`src/rtl/md_issue_ctrl_pkg.sv`:
```
// rtl/md_issue_ctrl_pkg.sv - shared MDU func codes, issue FSM states and func helpers
// Purpose: one place for the MDU func encoding shared with EX and the MDU, the
// issue controller state encoding, and small decode helpers.
package md_issue_ctrl_pkg;

  // MDU func codes (4 bits). Codes 12..15 are illegal and treated as no-ops.
  localparam logic [3:0] mulMULT   = 4'd0;
  localparam logic [3:0] mulMULTU  = 4'd1;
  localparam logic [3:0] mulDIV    = 4'd2;
  localparam logic [3:0] mulDIVU   = 4'd3;
  localparam logic [3:0] mulMADD   = 4'd4;
  localparam logic [3:0] mulMADDU  = 4'd5;
  localparam logic [3:0] mulMSUB   = 4'd6;
  localparam logic [3:0] mulMSUBU  = 4'd7;
  localparam logic [3:0] mulSetLO  = 4'd8;
  localparam logic [3:0] mulSetHI  = 4'd9;
  localparam logic [3:0] mdReadHI  = 4'd10;
  localparam logic [3:0] mdReadLO  = 4'd11;

  typedef enum logic [1:0] {
    ST_IDLE  = 2'd0,
    ST_ISSUE = 2'd1,
    ST_WAIT  = 2'd2
  } md_state_e;

  // Multi-cycle operations: the MDU goes busy after accepting one of these.
  function automatic logic is_compute(input logic [3:0] func);
    return func <= mulMSUBU;
  endfunction

  function automatic logic is_set(input logic [3:0] func);
    return (func == mulSetLO) || (func == mulSetHI);
  endfunction

  function automatic logic is_read(input logic [3:0] func);
    return (func == mdReadHI) || (func == mdReadLO);
  endfunction

  function automatic logic is_div(input logic [3:0] func);
    return (func == mulDIV) || (func == mulDIVU);
  endfunction

endpackage

```
`src/rtl/md_issue_ctrl_timeout_cnt.sv`:
```
// rtl/md_issue_ctrl_timeout_cnt.sv - saturating cycle counter with clear, enable and terminal flag
// Purpose: counts enabled cycles from zero up to MAX and holds there.
// Ports:
//   clk, rst_n : clock, asynchronous active-low reset
//   clr_i      : synchronous clear to zero (wins over enable)
//   en_i       : count this cycle
//   hit_o      : this cycle's edge brings the count to MAX
module md_timeout_cnt #(
  parameter int MAX = 31
) (
  input  logic clk,
  input  logic rst_n,
  input  logic clr_i,
  input  logic en_i,
  output logic hit_o
);

  localparam int W = (MAX < 2) ? 1 : $clog2(MAX + 1);
  localparam logic [W-1:0] MAX_V  = W'(MAX);
  localparam logic [W-1:0] LAST_V = W'(MAX - 1);

  logic [W-1:0] cnt_q;

  always_ff @(posedge clk or negedge rst_n) begin
    if (!rst_n) begin
      cnt_q <= '0;
    end else if (clr_i) begin
      cnt_q <= '0;
    end else if (en_i && (cnt_q != MAX_V)) begin
      cnt_q <= cnt_q + W'(1);
    end
  end

  // Flag the increment that lands on MAX so the owner can register it in step
  // with the count itself; once saturated the flag stays low.
  assign hit_o = en_i & (cnt_q == LAST_V);

endmodule

```
`src/rtl/md_issue_ctrl.sv`:
```
// rtl/md_issue_ctrl.sv - EX-to-MDU issue controller with HI/LO read, stall, div-by-zero and hang flags
// Purpose: accepts HI/LO-class instructions from EX, drives a one-cycle registered
// start with operands to the MDU, stalls EX while the MDU cannot take work or HI/LO
// is not yet valid, and serves MFHI/MFLO reads.
// Ports:
//   clk, rst_n                 : clock, asynchronous active-low reset
//   req_valid/func/a/b/flush   : EX request (flush kills it this cycle)
//   stall                      : hold EX and upstream
//   rd_data                    : MFHI/MFLO result, valid when a read is accepted
//   mdu_start/func/a/b         : registered issue to the MDU
//   mdu_busy, mdu_hi, mdu_lo   : MDU status and HI/LO
//   div_zero                   : pulse, DIV/DIVU issued with B==0
//   mdu_hang                   : sticky, MDU busy longer than TIMEOUT WAIT cycles
module md_issue_ctrl
  import md_issue_ctrl_pkg::*;
#(
  parameter int DATA_W  = 32,
  parameter int TIMEOUT = 31
) (
  input  logic              clk,
  input  logic              rst_n,
  input  logic              req_valid,
  input  logic [3:0]        req_func,
  input  logic [DATA_W-1:0] req_a,
  input  logic [DATA_W-1:0] req_b,
  input  logic              req_flush,
  output logic              stall,
  output logic [DATA_W-1:0] rd_data,
  output logic              mdu_start,
  output logic [3:0]        mdu_func,
  output logic [DATA_W-1:0] mdu_a,
  output logic [DATA_W-1:0] mdu_b,
  input  logic              mdu_busy,
  input  logic [DATA_W-1:0] mdu_hi,
  input  logic [DATA_W-1:0] mdu_lo,
  output logic              div_zero,
  output logic              mdu_hang
);

  md_state_e         state_q;
  logic [3:0]        func_q;
  logic [DATA_W-1:0] a_q, b_q;
  logic              start_q, div_zero_q, hang_q;
  logic              accept, issue_acc, read_acc, hang_hit;

  // ISSUE always stalls: mdu_busy has not risen yet, so HI/LO cannot be trusted.
  assign stall = req_valid & ~req_flush &
                 ~((state_q == ST_IDLE) | ((state_q == ST_WAIT) & ~mdu_busy));
  assign accept    = req_valid & ~req_flush & ~stall;
  assign issue_acc = accept & (is_compute(req_func) | is_set(req_func));
  assign read_acc  = accept & is_read(req_func);

  assign rd_data = read_acc ? ((req_func == mdReadHI) ? mdu_hi : mdu_lo) : '0;

  // Count only while the MDU holds us in WAIT; cleared during ISSUE.
  md_timeout_cnt #(.MAX(TIMEOUT)) u_timeout (
    .clk   (clk),
    .rst_n (rst_n),
    .clr_i (state_q == ST_ISSUE),
    .en_i  ((state_q == ST_WAIT) & mdu_busy),
    .hit_o (hang_hit)
  );

  always_ff @(posedge clk or negedge rst_n) begin
    if (!rst_n) begin
      state_q    <= ST_IDLE;
      func_q     <= '0;
      a_q        <= '0;
      b_q        <= '0;
      start_q    <= 1'b0;
      div_zero_q <= 1'b0;
      hang_q     <= 1'b0;
    end else begin
      start_q    <= 1'b0;
      div_zero_q <= 1'b0;
      if (hang_hit) begin
        hang_q <= 1'b1;
      end
      if (issue_acc) begin
        func_q     <= req_func;
        a_q        <= req_a;
        b_q        <= req_b;
        start_q    <= 1'b1;
        div_zero_q <= is_div(req_func) & (req_b == '0);
      end
      case (state_q)
        ST_IDLE:  if (issue_acc) state_q <= ST_ISSUE;
        ST_ISSUE: state_q <= is_compute(func_q) ? ST_WAIT : ST_IDLE;
        ST_WAIT:  if (!mdu_busy) state_q <= issue_acc ? ST_ISSUE : ST_IDLE;
        default:  state_q <= ST_IDLE;
      endcase
    end
  end

  assign mdu_start = start_q;
  assign mdu_func  = func_q;
  assign mdu_a     = a_q;
  assign mdu_b     = b_q;
  assign div_zero  = div_zero_q;
  assign mdu_hang  = hang_q;

endmodule

```
`config.mk`:
```
export PLATFORM = ihp-sg13g2
export DESIGN_NAME = md_issue_ctrl
export DESIGN_NICKNAME = d
export VERILOG_FILES = /design/src/rtl/md_issue_ctrl_pkg.sv /design/src/rtl/md_issue_ctrl_timeout_cnt.sv /design/src/rtl/md_issue_ctrl.sv
export SDC_FILE = /design/constraint.sdc
export NUM_CORES = 1
export LEC_CHECK = 0
export BUFFER_PORTS_ARGS = -buffer_cell sg13g2_buf_2
export CAP_MARGIN = 25
export CORE_UTILIZATION = 45
export CTS_BUF_LIST = sg13g2_buf_8
export DETAILED_ROUTE_END_ITERATION = 12
export PLACE_DENSITY = 0.79
export SYNTH_ARGS = -nofsm -noshare
export SYNTH_HDL_FRONTEND = slang
export SYNTH_HIERARCHICAL = 1
export SYNTH_SLANG_ARGS = --single-unit
```
`constraint.sdc`:
```
create_clock -name clk -period 1.35 [get_ports clk]
set_input_delay 0.0675 -clock clk [delete_from_list [all_inputs] [get_ports clk]]
set_output_delay 0.0675 -clock clk [all_outputs]
set_load 0.005 [all_outputs]
```
`ihp-sg13g2_excerpts/config.mk`:
```
# Excerpt of ihp-sg13g2/config.mk
# A value set with ?= is a default, which the design's own settings replace.
export DONT_USE_CELLS += \
sg13g2_lgcp_1 \
sg13g2_sighold \
sg13g2_slgcp_1 \
sg13g2_dfrbp_2
export IO_PLACER_V ?= Metal2
export IO_PLACER_H ?= Metal3
export MIN_ROUTING_LAYER    ?= Metal2
export MAX_ROUTING_LAYER    ?= Metal5
```
`ihp-sg13g2_excerpts/tech.lef`:
```
# Excerpt of ihp-sg13g2/lef/sg13g2_tech.lef
LAYER Metal2
  TYPE ROUTING ;
  DIRECTION VERTICAL ;
  PITCH 0.48 ;
  WIDTH 0.20 ;
END Metal2
LAYER Metal3
  TYPE ROUTING ;
  DIRECTION HORIZONTAL ;
  PITCH 0.42 ;
  WIDTH 0.20 ;
END Metal3
LAYER Metal4
  TYPE ROUTING ;
  DIRECTION VERTICAL ;
  PITCH 0.48 ;
  WIDTH 0.20 ;
END Metal4
LAYER Metal5
  TYPE ROUTING ;
  DIRECTION HORIZONTAL ;
  PITCH 0.42 ;
  WIDTH 0.20 ;
END Metal5
# Excerpt of ihp-sg13g2/lef/sg13g2_stdcell.lef
SITE CoreSite
  CLASS CORE ;
  SIZE 0.48 BY 3.78 ;
END CoreSite
```
`ihp-sg13g2_excerpts/setRC.tcl`:
```
# Excerpt of ihp-sg13g2/setRC.tcl
# kohm/um and pF/um, for estimates until the routed wires are extracted.
set_layer_rc -layer Metal2 -resistance 2.53519E-03 -capacitance 1.69121E-04
set_layer_rc -layer Metal3 -resistance 1.54329E-03 -capacitance 1.82832E-04
set_layer_rc -layer Metal4 -resistance 6.31424E-04 -capacitance 1.66454E-04
set_layer_rc -layer Metal5 -resistance 6.84051E-04 -capacitance 8.57431E-05
set_wire_rc -signal -resistance 2.07259E-03 -capacitance 1.73072E-04
set_wire_rc -clock -resistance 2.48603E-03 -capacitance 1.44812E-04
```
`ihp-sg13g2_excerpts/cells.lib`:
```
/* Excerpt of the cell library that the flow read, with its values unchanged. Cells: for some kinds
   of gate, the type with the most total area after synthesis of the first run. Some cells of the
   worst setup path after synthesis of the first run are included. Delay tables are given for some
   arcs of that path. The other tables are samples, cut to their first index points. Everything else
   is left out. */
/* ihp-sg13g2/lib/sg13g2_stdcell_typ_1p20V_25C.lib */
library (sg13g2_stdcell_typ_1p20V_25C) {
  delay_model : table_lookup;
  capacitive_load_unit (1,pf);
  leakage_power_unit : "1pW";
  time_unit : "1ns";
  voltage_unit : "1V";
  nom_temperature : 25;
  nom_voltage : 1.2;
  operating_conditions (sg13g2_stdcell_typ_1p20V_25C) {
    process : 1;
    temperature : 25;
    voltage : 1.2;
  }
  power_lut_template (POWER_7x7ds1) {
    variable_1 : input_transition_time;
    variable_2 : total_output_net_capacitance;
  }
  lu_table_template (TIMING_DELAY_7x7ds1) {
    variable_1 : input_net_transition;
    variable_2 : total_output_net_capacitance;
  }
  power_lut_template (passive_POWER_7x1ds1) {
    variable_1 : input_transition_time;
  }
  cell (sg13g2_a21oi_1) {
    area : 9.072;
    cell_leakage_power : 114.477;
    pin (Y) {
      direction : "output";
      function : "!((A1*A2)+B1)";
      max_capacitance : 0.3;
    }
    pin (A1) {
      direction : "input";
      capacitance : 0.00301392;
      rise_capacitance : 0.00298592;
      fall_capacitance : 0.00304192;
    }
    pin (A2) {
      direction : "input";
      capacitance : 0.00304949;
      rise_capacitance : 0.00309582;
      fall_capacitance : 0.00300316;
    }
    pin (B1) {
      direction : "input";
      capacitance : 0.00287829;
      rise_capacitance : 0.0029488;
      fall_capacitance : 0.00280779;
    }
  }
  cell (sg13g2_buf_16) {
    area : 45.36;
    cell_leakage_power : 1385.39;
    pin (X) {
      direction : "output";
      function : "A";
      max_capacitance : 4.8;
    }
    pin (A) {
      direction : "input";
      capacitance : 0.0170499;
      rise_capacitance : 0.0173358;
      fall_capacitance : 0.016764;
    }
  }
  cell (sg13g2_dfrbpq_1) {
    area : 48.9888;
    cell_leakage_power : 510.516;
    pin (Q) {
      direction : "output";
      function : "IQ";
      max_capacitance : 0.3;
    }
    pin (CLK) {
      direction : "input";
      capacitance : 0.00276968;
      rise_capacitance : 0.00296935;
      fall_capacitance : 0.00253673;
      internal_power () {
        rise_power (passive_POWER_7x1ds1) {
          index_1 ("0.0186, 0.0966, 0.174");
          values ( \
            "0.0110468, 0.0106605, 0.0106869" \
          );
        }
      }
    }
    pin (D) {
      direction : "input";
      capacitance : 0.00141962;
      rise_capacitance : 0.00140953;
      fall_capacitance : 0.00142972;
    }
    pin (RESET_B) {
      direction : "input";
      capacitance : 0.00508666;
      rise_capacitance : 0.00509659;
      fall_capacitance : 0.00507838;
    }
    ff (IQ,IQN) {
      clear : "RESET_B'";
      clocked_on : "CLK";
      next_state : "D";
    }
  }
  cell (sg13g2_mux2_1) {
    area : 18.144;
    cell_leakage_power : 246.339;
    pin (X) {
      direction : "output";
      function : "(!S*A0)+(S*A1)";
      max_capacitance : 0.3;
      internal_power () {
        related_pin : "S";
        rise_power (POWER_7x7ds1) {
          index_1 ("0.0186, 0.0966, 0.174");
          index_2 ("0.001, 0.0234, 0.039");
          values ( \
            "0.00907677, 0.00945737, 0.00948487", \
            "0.00898543, 0.00934673, 0.00940513", \
            "0.00895423, 0.00924473, 0.00930633" \
          );
        }
      }
    }
    pin (A0) {
      direction : "input";
      capacitance : 0.00278055;
      rise_capacitance : 0.00282301;
      fall_capacitance : 0.00273808;
    }
    pin (A1) {
      direction : "input";
      capacitance : 0.00288461;
      rise_capacitance : 0.0029269;
      fall_capacitance : 0.00284232;
    }
    pin (S) {
      direction : "input";
      capacitance : 0.00505031;
      rise_capacitance : 0.00509659;
      fall_capacitance : 0.00500403;
    }
  }
  cell (sg13g2_nand2_1) {
    area : 7.2576;
    pin (Y) {
      direction : "output";
      function : "!(A*B)";
      max_capacitance : 0.3;
      timing () {
        related_pin : "A";
        timing_sense : negative_unate;
        timing_type : combinational;
        cell_fall (TIMING_DELAY_7x7ds1) {
          index_1 ("0.0186, 0.0966, 0.174, 0.3294, 0.6408, 1.263, 2.5074");
          index_2 ("0.001, 0.0234, 0.039, 0.0648, 0.108, 0.18, 0.3");
          values ( \
            "0.0301493, 0.124142, 0.187883, 0.29313, 0.469409, 0.762919, 1.25192", \
            "0.0529312, 0.165599, 0.230177, 0.335584, 0.511926, 0.805905, 1.2946", \
            "0.0657727, 0.201198, 0.27019, 0.377409, 0.55381, 0.84744, 1.33675", \
            "0.083334, 0.257155, 0.338092, 0.455491, 0.636576, 0.930417, 1.41947", \
            "0.108238, 0.339725, 0.442995, 0.58445, 0.789091, 1.09727, 1.58804", \
            "0.142924, 0.458353, 0.594399, 0.778627, 1.03151, 1.38982, 1.91688", \
            "0.191579, 0.617376, 0.80621, 1.05328, 1.38733, 1.84044, 2.47157" \
          );
        }
      }
    }
    pin (A) {
      direction : "input";
      capacitance : 0.00288593;
      rise_capacitance : 0.00292764;
      fall_capacitance : 0.00284422;
    }
    pin (B) {
      direction : "input";
      capacitance : 0.00297812;
      rise_capacitance : 0.00309603;
      fall_capacitance : 0.0028602;
    }
  }
  cell (sg13g2_nor2_1) {
    area : 7.2576;
    pin (Y) {
      direction : "output";
      function : "!(A+B)";
      max_capacitance : 0.3;
      timing () {
        related_pin : "B";
        timing_sense : negative_unate;
        timing_type : combinational;
        cell_rise (TIMING_DELAY_7x7ds1) {
          index_1 ("0.0186, 0.0966, 0.174, 0.3294, 0.6408, 1.263, 2.5074");
          index_2 ("0.001, 0.0234, 0.039, 0.0648, 0.108, 0.18, 0.3");
          values ( \
            "0.0354437, 0.167884, 0.257977, 0.406183, 0.654438, 1.06774, 1.75696", \
            "0.0583183, 0.203188, 0.293381, 0.442158, 0.690831, 1.10461, 1.79402", \
            "0.0706742, 0.236449, 0.327929, 0.476635, 0.725244, 1.14, 1.82824", \
            "0.0875366, 0.294866, 0.395804, 0.54924, 0.798443, 1.21217, 1.90141", \
            "0.110238, 0.382659, 0.507416, 0.682432, 0.944948, 1.36212, 2.05097", \
            "0.139966, 0.503209, 0.664244, 0.885028, 1.19355, 1.64636, 2.34522", \
            "0.178398, 0.659607, 0.878351, 1.16965, 1.5666, 2.11326, 2.89652" \
          );
        }
      }
    }
    pin (A) {
      direction : "input";
      capacitance : 0.00304068;
      rise_capacitance : 0.00301218;
      fall_capacitance : 0.00306918;
    }
    pin (B) {
      direction : "input";
      capacitance : 0.00291906;
      rise_capacitance : 0.00299277;
      fall_capacitance : 0.00284534;
    }
  }
  cell (sg13g2_nor3_2) {
    area : 16.3296;
    cell_leakage_power : 185.71;
    pin (Y) {
      direction : "output";
      function : "!(A+B+C)";
      max_capacitance : 0.6;
    }
    pin (A) {
      direction : "input";
      capacitance : 0.00575969;
      rise_capacitance : 0.00569391;
      fall_capacitance : 0.00582547;
    }
    pin (B) {
      direction : "input";
      capacitance : 0.0057518;
      rise_capacitance : 0.00575015;
      fall_capacitance : 0.00575344;
    }
    pin (C) {
      direction : "input";
      capacitance : 0.00557185;
      rise_capacitance : 0.00574315;
      fall_capacitance : 0.00540054;
    }
  }
}
```
## Word level (Yosys, flattened, before mapping)

Cells that the tools add are included.

| cells by class | value |
|---|---|
| add/subtract/negate cells | 1 |
| order comparisons | 2 |
| equal/unequal tests | 12 |
| mux-type cells | 11 |
| bitwise gates (word level) | 15 |
| reductions and logical operators | 8 |

Operator list:

| kind | number |
|---|---|
| $mux 32 | 2 |
| $logic_not 32->1 | 1 |
| $eq 4x4->1 const B | 4 |
| $mux 5 | 2 |
| $and 1x1->1 | 9 |
| $eq 4x2->1 const B | 2 |
| $le 4x3->1 const B | 2 |
| $mux 2 | 3 |
| $pmux 2 s3 | 1 |
| $add 5x1->5 const B | 1 |
| $eq 5x5->1 const B | 1 |
| $ne 5x5->1 const B | 1 |
| $ne 2x2->1 const B | 2 |
| $not 1->1 | 4 |
| $logic_or 1x1->1 | 3 |
| $mux 1 | 3 |
| $eq 2x1->1 const B | 1 |
| $eq 2x2->1 const B | 1 |
| $logic_not 2->1 | 1 |
| $or 1x1->1 | 2 |
| $reduce_and 2->1 | 1 |
| $reduce_bool 2->1 | 1 |
| $logic_and 1x1->1 | 1 |

| word-level totals | value |
|---|---|
| bits in registers | 78 |
| input bits | 137 |
| output and inout port bits | 104 |

## Longest topological paths before layout

Gate-level depths: netlist of the first run.

| depth | value |
|---|---|
| depth in word-level cells | 11 |
| depth in mapped cells | 6 |
| depth with buffers taken out | 5 |

## Cells and area by module

The synthesis of the first run kept the hierarchy.

By module, submodules not included:

| module | instances | cells an instance | area each (sq um) |
|---|---|---|---|
| md_issue_ctrl | 1 | 296 | 6805.7 |
| md_timeout_cnt | 1 | 27 | 448.2 |

## Worst setup path after synthesis of the first run

Ideal clock, no wire load.

| timing | value |
|---|---|
| path type | flip-flop to flip-flop |
| start point | register state_q[1] |
| end point | register u_timeout.cnt_q[3] |
| setup time | 0.128 ns |
| arrival | 0.775 ns |
| data required time | 1.222 ns |
| path slack | 0.447 ns |
| stages on the path, launching flop included | 6 |
| path buffers | 0 |
| path through | dfrbpq_1 -> nand2_1 -> nor2_1 -> nand4_1 -> nor3_1 -> nor3_2 |

| between the ends | value |
|---|---|
| cells in the longest elaborated chain, start to end | 4 |
| elaborated cells between the ends (all ways) | 6 |

Ends and longest elaborated chain:

| what | line | text |
|---|---|---|
| start: declaration | md_issue_ctrl.sv:40 | `md_state_e state_q;` |
| start signal: assignment | md_issue_ctrl.sv:88 | `ST_ISSUE: state_q <= is_compute(func_q) ? ST_WAIT : ST_IDLE;` |
| start signal: assignment | md_issue_ctrl.sv:89 | `ST_WAIT: if (!mdu_busy) state_q <= issue_acc ? ST_ISSUE : ST_IDLE;` |
| $eq 2x2->1 | md_issue_ctrl.sv:60 | `.en_i ((state_q == ST_WAIT) & mdu_busy),` |
| $and 1x1->1 | md_issue_ctrl.sv:60 |  |
| $logic_and 1x1->1 | md_issue_ctrl_timeout_cnt.sv:29 | `end else if (en_i && (cnt_q != MAX_V)) begin` |
| $reduce_bool 2->1 (no line) | -- |  |
| end signal: assignment | md_issue_ctrl_timeout_cnt.sv:30 | `cnt_q <= cnt_q + W'(1);` |
| end: declaration | md_issue_ctrl_timeout_cnt.sv:22 | `logic [W-1:0] cnt_q;` |

Parallel ways exist; a longest one is shown, timed or not.
A chain may end at the register's enable or synchronous reset.

## Final worst setup path of the first run

| timing | value |
|---|---|
| start point | register state_q[1] |
| end point | output port rd_data[27] |

| between the ends | value |
|---|---|
| cells in the longest elaborated chain, start to end | 9 |
| elaborated cells between the ends (all ways) | 10 |

Ends and longest elaborated chain:

| what | line | text |
|---|---|---|
| $eq 2x2->1 | md_issue_ctrl.sv:48 | `~((state_q == ST_IDLE) \| ((state_q == ST_WAIT) & ~mdu_busy));` |
| $and 1x1->1 | md_issue_ctrl.sv:48 |  |
| $or 1x1->1 (*) | md_issue_ctrl.sv:48 |  |
| $not 1->1 (*) | md_issue_ctrl.sv:48 |  |
| $and 1x1->1 (*) | md_issue_ctrl.sv:47 | `assign stall = req_valid & ~req_flush &` |
| $not 1->1 (*) | md_issue_ctrl.sv:49 | `assign accept = req_valid & ~req_flush & ~stall;` |
| $and 1x1->1 (*) | md_issue_ctrl.sv:49 |  |
| $and 1x1->1 (*) | md_issue_ctrl.sv:51 | `assign read_acc = accept & is_read(req_func);` |
| $mux 32 (*) | md_issue_ctrl.sv:53 | `assign rd_data = read_acc ? ((req_func == mdReadHI) ? mdu_hi : mdu_lo) : '0;` |
| end: declaration | md_issue_ctrl.sv:28 | `output logic [DATA_W-1:0] rd_data,` |

Mark *: on every way between the ends. The rest lies on a longest branch, timed or not.

## The excerpt's cells in the synthesized netlist of the first run

Cells by type:

| cell | number | area (sq um) |
|---|---|---|
| dfrbpq_1 | 78 | 3821.1 |
| mux2_1 | 66 | 1197.5 |
| nor3_2 | 30 | 489.9 |
| buf_16 | 10 | 453.6 |
| a21oi_1 | 6 | 54.4 |
| nor2_1 | 7 | 50.8 |
| nand2_1 | 1 | 7.3 |
| types not in the excerpt (21) | 125 | 1179.3 |
| all cells | 323 | 7253.9 |

## Slew, load and delay along the worst setup path after synthesis of the first run

Ideal clock, no wire load.

| launch | value |
|---|---|
| path type | flip-flop to flip-flop |
| launch clock arrival | 0.0000 ns |

Arc by arc:

| cell | pins | edge in and out | input transition (ns) | fanout | load capacitance (pF) | arc delay (ns) |
|---|---|---|---|---|---|---|
| dfrbpq_1 | CLK -> Q | rise -> rise | 0.0000 | 4 | 0.0144 | 0.1863 |
| nand2_1 | A -> Y | rise -> fall | 0.0686 | 1 | 0.0028 | 0.0535 |
| nor2_1 | B -> Y | fall -> rise | 0.0383 | 7 | 0.0200 | 0.1560 |
| nand4_1 | D -> Y | rise -> fall | 0.1806 | 3 | 0.0081 | 0.1872 |
| nor3_1 | C -> Y | fall -> rise | 0.1325 | 1 | 0.0058 | 0.1325 |
| nor3_2 | B -> Y | rise -> fall | 0.1261 | 1 | 0.0014 | 0.0595 |

| at the end point | value |
|---|---|
| arrival | 0.7749 ns |
| data required time | 1.2221 ns |
| path slack | 0.4472 ns |

==> impl_metrics.toml, run 1 <==
[route]
avgViaCountPerCell = 5.553
avgRoutedWirePerCell_um = 29.71
detailroute.via_count = 3393
ant_nets = 0
drtPass1Iterations = 4
drtIter0Drc = 115
drc = 0
wl_um = 18150

[cts]
clock_sinks = 78
clk_latency_ps = 230
cts_made_buffers = 17
cts_tree = "built"
cts-htree-levels = 4
cts_root_buf = "buf_8"
cts_buffer_depth = 2
clkSlewWorstSetupHoldPaths_ps = 30

[synth]
netlist_area_um2 = 7254
ys_seq_area_share_pct = 52.68
yosysWarnings = 4
ys_types = 28
ys.flop_type = "dfrbpq_1"
synth_common_cells = "78 x dfrbpq_1, 66 x mux2_1, 38 x nor3_1, 34 x nor2b_1, 30 x nor3_2"
yosysTopAreaCell = "dfrbpq_1"
netlist_instances = 323
synth.top_cell.area_share_pct = 52.68
synthTopCellsByArea = "dfrbpq_1 53%, mux2_1 17%, nor3_2 6.8%, buf_16 6.3%, nor3_1 4.8%"
yosysMostFrequentCell = "dfrbpq_1"
syn-num-nets = 460
synth_seq_cells = 78
postSynthAreaPerCell_um2 = 22.46

[sta]
setup_tns_ps = 0
maxSlewHeadroom_pct = 89.40
maxSlewViolCount = 0
drv_fanout = 1
finalHoldViolations = 0
fin_crit_ps = 1269
setup_violations = 0
tightest_slew_ps = 265.7
period_share_pct = 93.99
max_freq_mhz = 788.1
rsz0062_at_grt = "false"
finalClockSkew_ps = 7.884

[floorplan]
dieArea_um2 = 26230
die_w_um = 162.0
num_rows = 33
start_util_pct = 46.07
die_h_um = 162.0
nWellTaps = 0
core_um2 = 15750
io_pins = 241

[place]
place_congestion = 0.6199
port_buffers = 240
dp_hpwl_um = 15640
dpl-instance-area_um2 = 9248

[cells_and_area]
antenna-diode-count = 0
final_util_pct = 61.42
drive_above_1_share_pct = 49.10
regArea_um2 = 3821
fin_nets = 748
syn_to_final_growth_pct = 33.34
fin_area_um2 = 9673
multi_input_area_um2 = 2803
fillers = 774

[critical_path]
cp-end-kind = "primary output"
criticalPathCategory = "reg -> out"
crit_arrival_ps = 1200
worstPathMaxFanout = 7
cp.required_ps = 1280
cp-start-kind = "flip-flop"

[global_routing]
grt_first_pass_wirelength_um = 26850
grt_pass1_vias = 3749
grt_usage_pct = 9.130
grt-ovfl-total = 0
antenna_found_initial = 0
grt_max_degree = 17

[hold_path]
hold_path_class = "in -> reg"

[power]
p_leak_nw = 455.8
powerDensity_nw_per_um2 = 663.1
peakVddDrop_mv = 14.60
total_power_w = 0.006414

[job]
cap_violations = 0

[status]
violations = "max-fanout violations"
outcome = "finished with violations"
layout make-up:
| cell class | instances | share of cell area [%] |
|---|---|---|
| sequential | 78 | 39.50 |
| clock buffer | 17 | 4.146 |
| inverter | 9 | 0.5065 |
| timing repair buffer | 292 | 26.75 |
| clock inverter | 2 | 0.1125 |
| multi-input combinational | 213 | 28.98 |
power by group:
part | total [W] | internal, W | switching, W
clock | 0.00149 | 0.000918 | 0.000567
combinational | 0.00103 | 0.000633 | 0.000394
sequential | 0.00390 | 0.00373 | 0.000172
total | 0.00641 | 0.00528 | 0.00113
state kept, by name (all words and copies together), names as in the netlist:
register         flops
div_zero             1
mdu_start            1
mdu_func             4
mdu_a               32
mdu_hang             1
mdu_b               32
u_timeout/cnt_q      5
state_q              2
layout by cell type (no fill, tap or decap):
master    count
nor4_2        1
a21oi_2       1
nor2b_1      34
nor2b_2       1
buf_1        43
nor3_1       38
nor4_1        7
inv_1        11
and2_1        1
or3_2         1
nand2b_1      1
a21o_1        2
buf_8        17
dfrbpq_1     78
and3_1        2
buf_4         3
a22oi_1       2
nor3_2       30
nand4_1       4
mux2_1       66
nand2_1       1
nor2_1        7
buf_2       246
or2_1         1
nand3b_1      1
o21ai_1       1
nand3_1       5
a21oi_1       6
what timing repair did:
| item | in CTS | in global routing |
|---|---|---|
| endpoints found under the setup margin | 0 | 14 |
| resized for setup | 0 | 3 |
| hold endpoints to repair | 0 | 0 |
| setup buffers | 0 | 1 |
| hold buffers | 0 | 0 |
per-layer routing:
| metal | GRT usage (%) | routed length [µm] |
|---|---|---|
| Metal5 | 0 | 11 |
| Metal4 | 0 | 160 |
| Metal3 | 16.55 | 9191 |
| Metal2 | 20.31 | 8791 |
stage by stage:
step	setup slack (ps)	hold slack, ps	cells
after floorplan	447.2	164.5	323
after global placement	262.3	259.3	591
after detailed placement	207.1	261.1	591
after CTS	31.84	23.61	610
after global routing	0.7742	6.268	611
final	81.10	32.59	611
final timing paths:
path / slack [ps] / from / end / depth (start not counted)
setup / recovery: 80 / state_q[1] / rd_data[27] / 6
hold / removal: 30 / req_a[27] / mdu_a[27] / 2
setup reg to reg: 210 / state_q[1] / mdu_b[22] / 5
hold reg to reg: 310 / mdu_func[1] / mdu_func[1] / 2
max in group asynchronous: 760 / rst_n / mdu_b[23] / 3
min in group asynchronous: 80 / rst_n / mdu_a[22] / 1
worst max-delay path, cell delays in order, from the launching register on:
cell and delay, ps:
dfrbpq_1 200, a21o_1 130, or3_2 210, buf_4 120, buf_2 100, nor3_2 100
buf_2 100
cells by family after synthesis:
family                 synth area share (%)
and+or+nand+nor                       20.39
DFF                                   52.68
muxes                                 16.51
buffers and inverters                 8.704
AOI/OAI and AO/OA                     1.725
(Power assumes the default switching activity.)
==> run 2, diff against run 1 <==
--- a/config.mk
+++ b/config.mk
@@ -5,11 +5,12 @@
 export SDC_FILE = /design/constraint.sdc
 export NUM_CORES = 1
 export LEC_CHECK = 0
-export BUFFER_PORTS_ARGS = -buffer_cell sg13g2_buf_2
+export BUFFER_PORTS_ARGS = -buffer_cell sg13g2_buf_4
 export CAP_MARGIN = 25
 export CORE_UTILIZATION = 45
 export CTS_BUF_LIST = sg13g2_buf_8
 export DETAILED_ROUTE_END_ITERATION = 12
+export GPL_ROUTABILITY_DRIVEN = 0
 export PLACE_DENSITY = 0.79
 export SYNTH_ARGS = -nofsm -noshare
 export SYNTH_HDL_FRONTEND = slang
==> constraint.sdc (replaced) <==
create_clock -name clk -period 1.45 [get_ports clk]
set_input_delay 0.0725 -clock clk [delete_from_list [all_inputs] [get_ports clk]]
set_output_delay 0.0725 -clock clk [all_outputs]
set_load 0.005 [all_outputs]
==> impl_metrics.toml, run 2 (same netlist as run 1, synthesis figures left out) <==
[global_routing]
antenna_found_initial = 0
grt-ovfl-total = 0
grt_max_degree = 17
grt_pass1_vias = 3688
grt_first_pass_wirelength_um = 28740
grt_usage_pct = 10.02

[critical_path]
crit_path_max_incr_delay_ps = 250
worst_path_most_repeated_cell = "buf_4"
worstPathCellList = "a21o_1 > or3_2 > buf_4 > buf_1 > nor3_2 > buf_4"
timing.rr.end = "mdu_a[31]"
reg2regPathDepth = 5
crit_start = "state_q[0]"
worstPathMaxFanout = 7
crit_arrival_ps = 1280
cp-end-kind = "primary output"
cp-start-kind = "flip-flop"
r2r_slack_ps = 260
criticalPathCategory = "reg -> out"
crit_slowest_cell = "or3_2"
cp.required_ps = 1380
reg2reg_from = "state_q[1]"

[route]
avgRoutedWirePerCell_um = 32.08
wl_um = 19570
drc = 0
drtPass1Iterations = 4
avgViaCountPerCell = 5.492
detailroute.via_count = 3350
drtIter0Drc = 140
ant_nets = 0

[cts]
hold_buffers = 0
cts_root_buf = "buf_8"
cts_tree = "built"
cts_setup_buffers = 0
cts_made_buffers = 17
cts-htree-levels = 4
clkSlewWorstSetupHoldPaths_ps = 30
cts_buffer_depth = 2
clock_sinks = 78
post_cts_resized = 0
clk_latency_ps = 220

[sta]
finalHoldViolations = 0
rsz0062_at_grt = "false"
setup_violations = 0
setup_tns_ps = 0
finalClockSkew_ps = 3.605
maxSlewHeadroom_pct = 87.80
tightest_slew_ps = 305.9
period_share_pct = 93.01
maxSlewViolCount = 0
max_freq_mhz = 741.5
drv_fanout = 1
fin_crit_ps = 1349

[place]
dpl-instance-area_um2 = 10570
dp_hpwl_um = 16550
dp.cells = 591
port_buffers = 240

[cells_and_area]
multi_input_area_um2 = 2803
final_cell_mix = "243 x buf_4, 78 x dfrbpq_1, 66 x mux2_1"
layout_commonest_cell = "buf_4"
fin_nets = 747
syn_to_final_growth_pct = 51.48
regArea_um2 = 3821
drive_above_1_share_pct = 49.34
antenna-diode-count = 0
fillers = 689
final_cells = 610
fin_area_um2 = 10990

[floorplan]
start_util_pct = 46.07
core_um2 = 15750
io_pins = 241
nWellTaps = 0
die_h_um = 162.0
num_rows = 33
die_w_um = 162.0
dieArea_um2 = 26230

[power]
intPower_w = 0.005186
p_clk_share_pct = 22.4
switching_share_pct = 17.81
seq_power_share_pct = 58.0
p_leak_nw = 411.5
comb_power_share_pct = 19.6
p_sw_w = 0.001124
powerDensity_nw_per_um2 = 574.3
peakVddDrop_mv = 11.36

[hold_path]
hold-path-endpoint = "mdu_a[27]"
holdPathStages = 2
hold_start = "req_a[27]"
hold_path_class = "in -> reg"

[job]
cap_violations = 0

[status]
violations = "max-fanout violations"
outcome = "finished with violations"
-- run 2: cell types whose count changed in the layout (fill, tap and decap cells not counted), sizes merged --
cell,change
buf,-1
-- run 2: metrics by stage --
step	power [W]	utilization, %	setup WS [ps]	hold WS, ps
finish	0.006310	69.78	101.4	40.02
floorplan	0.004030	-	547.2	169.5
global route	0.006544	69.78	15.47	19.35
CTS	0.006351	69.75	50.11	26.13
global placement	0.004883	67.14	332.6	267.1
detailed placement	0.004919	67.14	271.4	267.6
-- run 2: final cells by class --
class,instances,share of cell area [%]
Inverter,9,0.4458
Clock inverter,2,0.09908
Timing Repair Buffer,291,35.52
Clock buffer,17,3.649
Sequential cell,78,34.78
Multi-Input combinational cell,213,25.51
-- run 2: metal layers --
layer,GRT usage [%],wire [µm],vias up
Metal3,18.09,10040,47
Metal1,-,-,1790
Metal2,22.37,9353,1511
Metal5,0,7,-
Metal4,0,168,2
-- run 2: worst max-delay path by stage --
stage / endpoint / slack [ps] / depth (start not counted)
detailed placement: mdu_b[11] / 270 / 5
floorplan: u_timeout/cnt_q[3] / 550 / 5
finish: rd_data[12] / 100 / 6
global route: rd_data[11] / 20 / 6
CTS: rd_data[13] / 50 / 5
global placement: mdu_b[23] / 330 / 5
-- run 2: power by group through the flow --
stage / combinational, W / sequential [W] / clock (W)
after floorplan: 0.000398 / 0.00363 / 0
after global placement: 0.00122 / 0.00367 / 0
after detailed placement: 0.00124 / 0.00368 / 0
after CTS: 0.00125 / 0.00366 / 0.00144
after global routing: 0.00132 / 0.00370 / 0.00152
final: 0.00124 / 0.00366 / 0.00141
-- run 2: critical path: cells and delay by family, from the launching register on --
kind	cells	cell delay, ps
buffers and inverters	3	360
AND/OR/NAND/NOR	2	360
flip-flops	1	200
AO/OA/AOI/OAI	1	130
==> run 3, diff against run 2 <==
--- a/config.mk
+++ b/config.mk
@@ -11,8 +11,7 @@
 export CTS_BUF_LIST = sg13g2_buf_8
 export DETAILED_ROUTE_END_ITERATION = 12
 export GPL_ROUTABILITY_DRIVEN = 0
-export PLACE_DENSITY = 0.79
+export PLACE_DENSITY = 0.8
 export SYNTH_ARGS = -nofsm -noshare
 export SYNTH_HDL_FRONTEND = slang
-export SYNTH_HIERARCHICAL = 1
 export SYNTH_SLANG_ARGS = --single-unit
==> impl_metrics.toml, run 3 <==
[synth]
synthMuxAreaShare_pct = 17.65
syn-num-nets = 454
yosysMostFrequentCell = "dfrbpq_1"
postSynthAreaPerCell_um2 = 21.76
synth_common_cells = "78 x dfrbpq_1, 66 x mux2_1, 36 x nor2_1, 30 x o21ai_1, 29 x nand2b_1"
yosysWarnings = 1
ys.flop_type = "dfrbpq_1"
synthXorXnorAreaFrac_pct = 0
synthSimpleGateAreaFrac_pct = 14.13
synthTopCellsByArea = "dfrbpq_1 55%, mux2_1 17%, buf_16 5.3%, o21ai_1 3.9%, nand2b_1 3.8%"
netlist_area_um2 = 6897
yosysTopAreaCell = "dfrbpq_1"
ys_seq_area_share_pct = 55.41
synth_seq_cells = 78
netlist_instances = 317
synth.top_cell.area_share_pct = 55.41
synth-compound-area-share_pct = 5.051
synth_comb_area_leader = "multiplexers"
ys_types = 32

[sta]
max_freq_mhz = 761.8
setup_tns_ps = 0
finalClockSkew_ps = 3.478
fin_crit_ps = 1313
period_share_pct = 90.53
tightest_slew_ps = 290.0
maxSlewHeadroom_pct = 88.44
drv_fanout = 1
rsz0062_at_grt = "false"
setup_violations = 0
maxSlewViolCount = 0
finalHoldViolations = 0

[cts]
cts_buffer_depth = 2
clkSlewWorstSetupHoldPaths_ps = 30
cts-htree-levels = 4
cts_root_buf = "buf_8"
clock_sinks = 78
cts_made_buffers = 17
cts_tree = "built"
hold_buffers = 0
clk_latency_ps = 220

[floorplan]
io_pins = 241
core_um2 = 14920
dieArea_um2 = 25220
die_w_um = 158.8
start_util_pct = 46.22
num_rows = 32
nWellTaps = 0
die_h_um = 158.8

[critical_path]
timing.rr.end = "mdu_b[21]"
reg2regPathDepth = 6
cp-start-kind = "flip-flop"
cp-end-kind = "primary output"
r2r_slack_ps = 300
reg2reg_from = "state_q[1]"
crit_end = "rd_data[20]"
crit_start = "state_q[1]"
cp.required_ps = 1380
crit_arrival_ps = 1240
criticalPathCategory = "reg -> out"
worstPathMaxFanout = 7

[place]
dp_hpwl_um = 16180
port_buffers = 240

[route]
route.metal4.wl_um = 763
wl_um = 18610
drtIter0Drc = 165
detailroute.via_count = 3389
ant_nets = 0
wl_metal3_um = 6413
drtPass1Iterations = 4
avgViaCountPerCell = 5.630
drc = 0
wl_metal2_um = 11430
avgRoutedWirePerCell_um = 30.91

[cells_and_area]
drive_above_1_share_pct = 46.35
layout_commonest_cell = "buf_4"
antenna-diode-count = 0
fin_nets = 739
syn_to_final_growth_pct = 54.85
final_util_pct = 71.57
final_cell_mix = "242 x buf_4, 78 x dfrbpq_1, 66 x mux2_1"

[status]
outcome = "finished with violations"
violations = "max-fanout violations"

[global_routing]
antenna_found_initial = 0
grt_max_degree = 17
grt_usage_pct = 9.918
grt-ovfl-total = 0
grt_first_pass_wirelength_um = 27320
grt_pass1_vias = 3632

[power]
peakVddDrop_mv = 4.682
powerDensity_nw_per_um2 = 580.3
p_leak_nw = 373.3

[hold_path]
hold_path_class = "in -> reg"
holdPathStages = 2

[job]
cap_violations = 0
-- run 3: cell count changes in the layout (fill, tap and decap cells not counted), moves of 3 or more --
cell,before,now
buf_1,41,32
buf_2,6,11
nand4_1,4,1
nand2b_1,1,29
nor2_1,7,36
nor2b_1,34,6
o21ai_1,1,30
nor3_1,38,6
nor3_2,30,1
nand2_1,1,4
-- run 3: per-stage QoR --
stage / power [W] / std cells / setup WS (ps) / cell area [µm²] / hold WS [ps]
final: 0.006198 / 602 / 137.3 / 10680 / 41.88
after global routing: 0.006436 / 602 / 3.206 / 10680 / 18.37
after CTS: 0.006250 / 600 / 29.23 / 10660 / 26.29
after detailed placement: 0.004856 / 581 / 276.7 / 10250 / 270.3
after global placement: 0.004824 / 581 / 332.1 / 10250 / 267.1
after floorplan: 0.003988 / 317 / 552.2 / 6897 / 169.5
-- run 3: metal layers --
metal	vias to the layer above	track usage (%)	share of wire, %
Metal5	-	0	0
Metal4	0	0.2853	4.1
Metal3	95	12.37	34
Metal2	1565	29.15	61
Metal1	1729	-	-
-- run 3: worst min-delay path by stage --
| stage | startpoint | to | slack, ps |
|---|---|---|---|
| 4_1_cts | req_a[15] | mdu_a[15] | 30 |
| 2_1_floorplan | rst_n | div_zero | 170 |
| 6_report | req_a[15] | mdu_a[15] | 40 |
| 3_3_place_gp | req_a[15] | mdu_a[15] | 270 |
| 3_5_place_dp | req_a[26] | mdu_a[26] | 270 |
| 5_1_grt | req_a[7] | mdu_a[7] | 20 |
-- run 3: final cells by class --
cell class / instances / area [µm²]
fillers: 665 / 4242
repair buffers: 286 / 3868
flip-flops and latches: 78 / 3821
multi-input cells: 212 / 2540
clock buffers: 17 / 401.0
inverters: 7 / 38.10
clock inverters: 2 / 10.89
-- run 3: kinds of logic after synthesis --
group | count (synthesis)
muxes | 67
and+or+nand+nor | 108
buffers and inverters | 27
AOI/OAI and AO/OA | 37
DFF | 78
-- run 3: report_power, final --
group	total (W)	switching, W	internal, W
logic	0.00120	0.000354	0.000843
clock network	0.00138	0.000527	0.000855
registers	0.00362	0.000164	0.00345
-- run 3: critical path, cell delays in order, from the launching register on --
cell      delay, ps
dfrbpq_1        200
a21oi_2          80
nor2b_2         140
nand3_1         110
buf_2           120
buf_2           110
nor3_1          140
buf_4           130
-- run 3: what timing repair did --
| action | 4_1_cts | 5_1_grt |
|---|---|---|
| setup buffers | 0 | 2 |
| setup endpoints to repair | 0 | 10 |
| resized for setup | 0 | 3 |
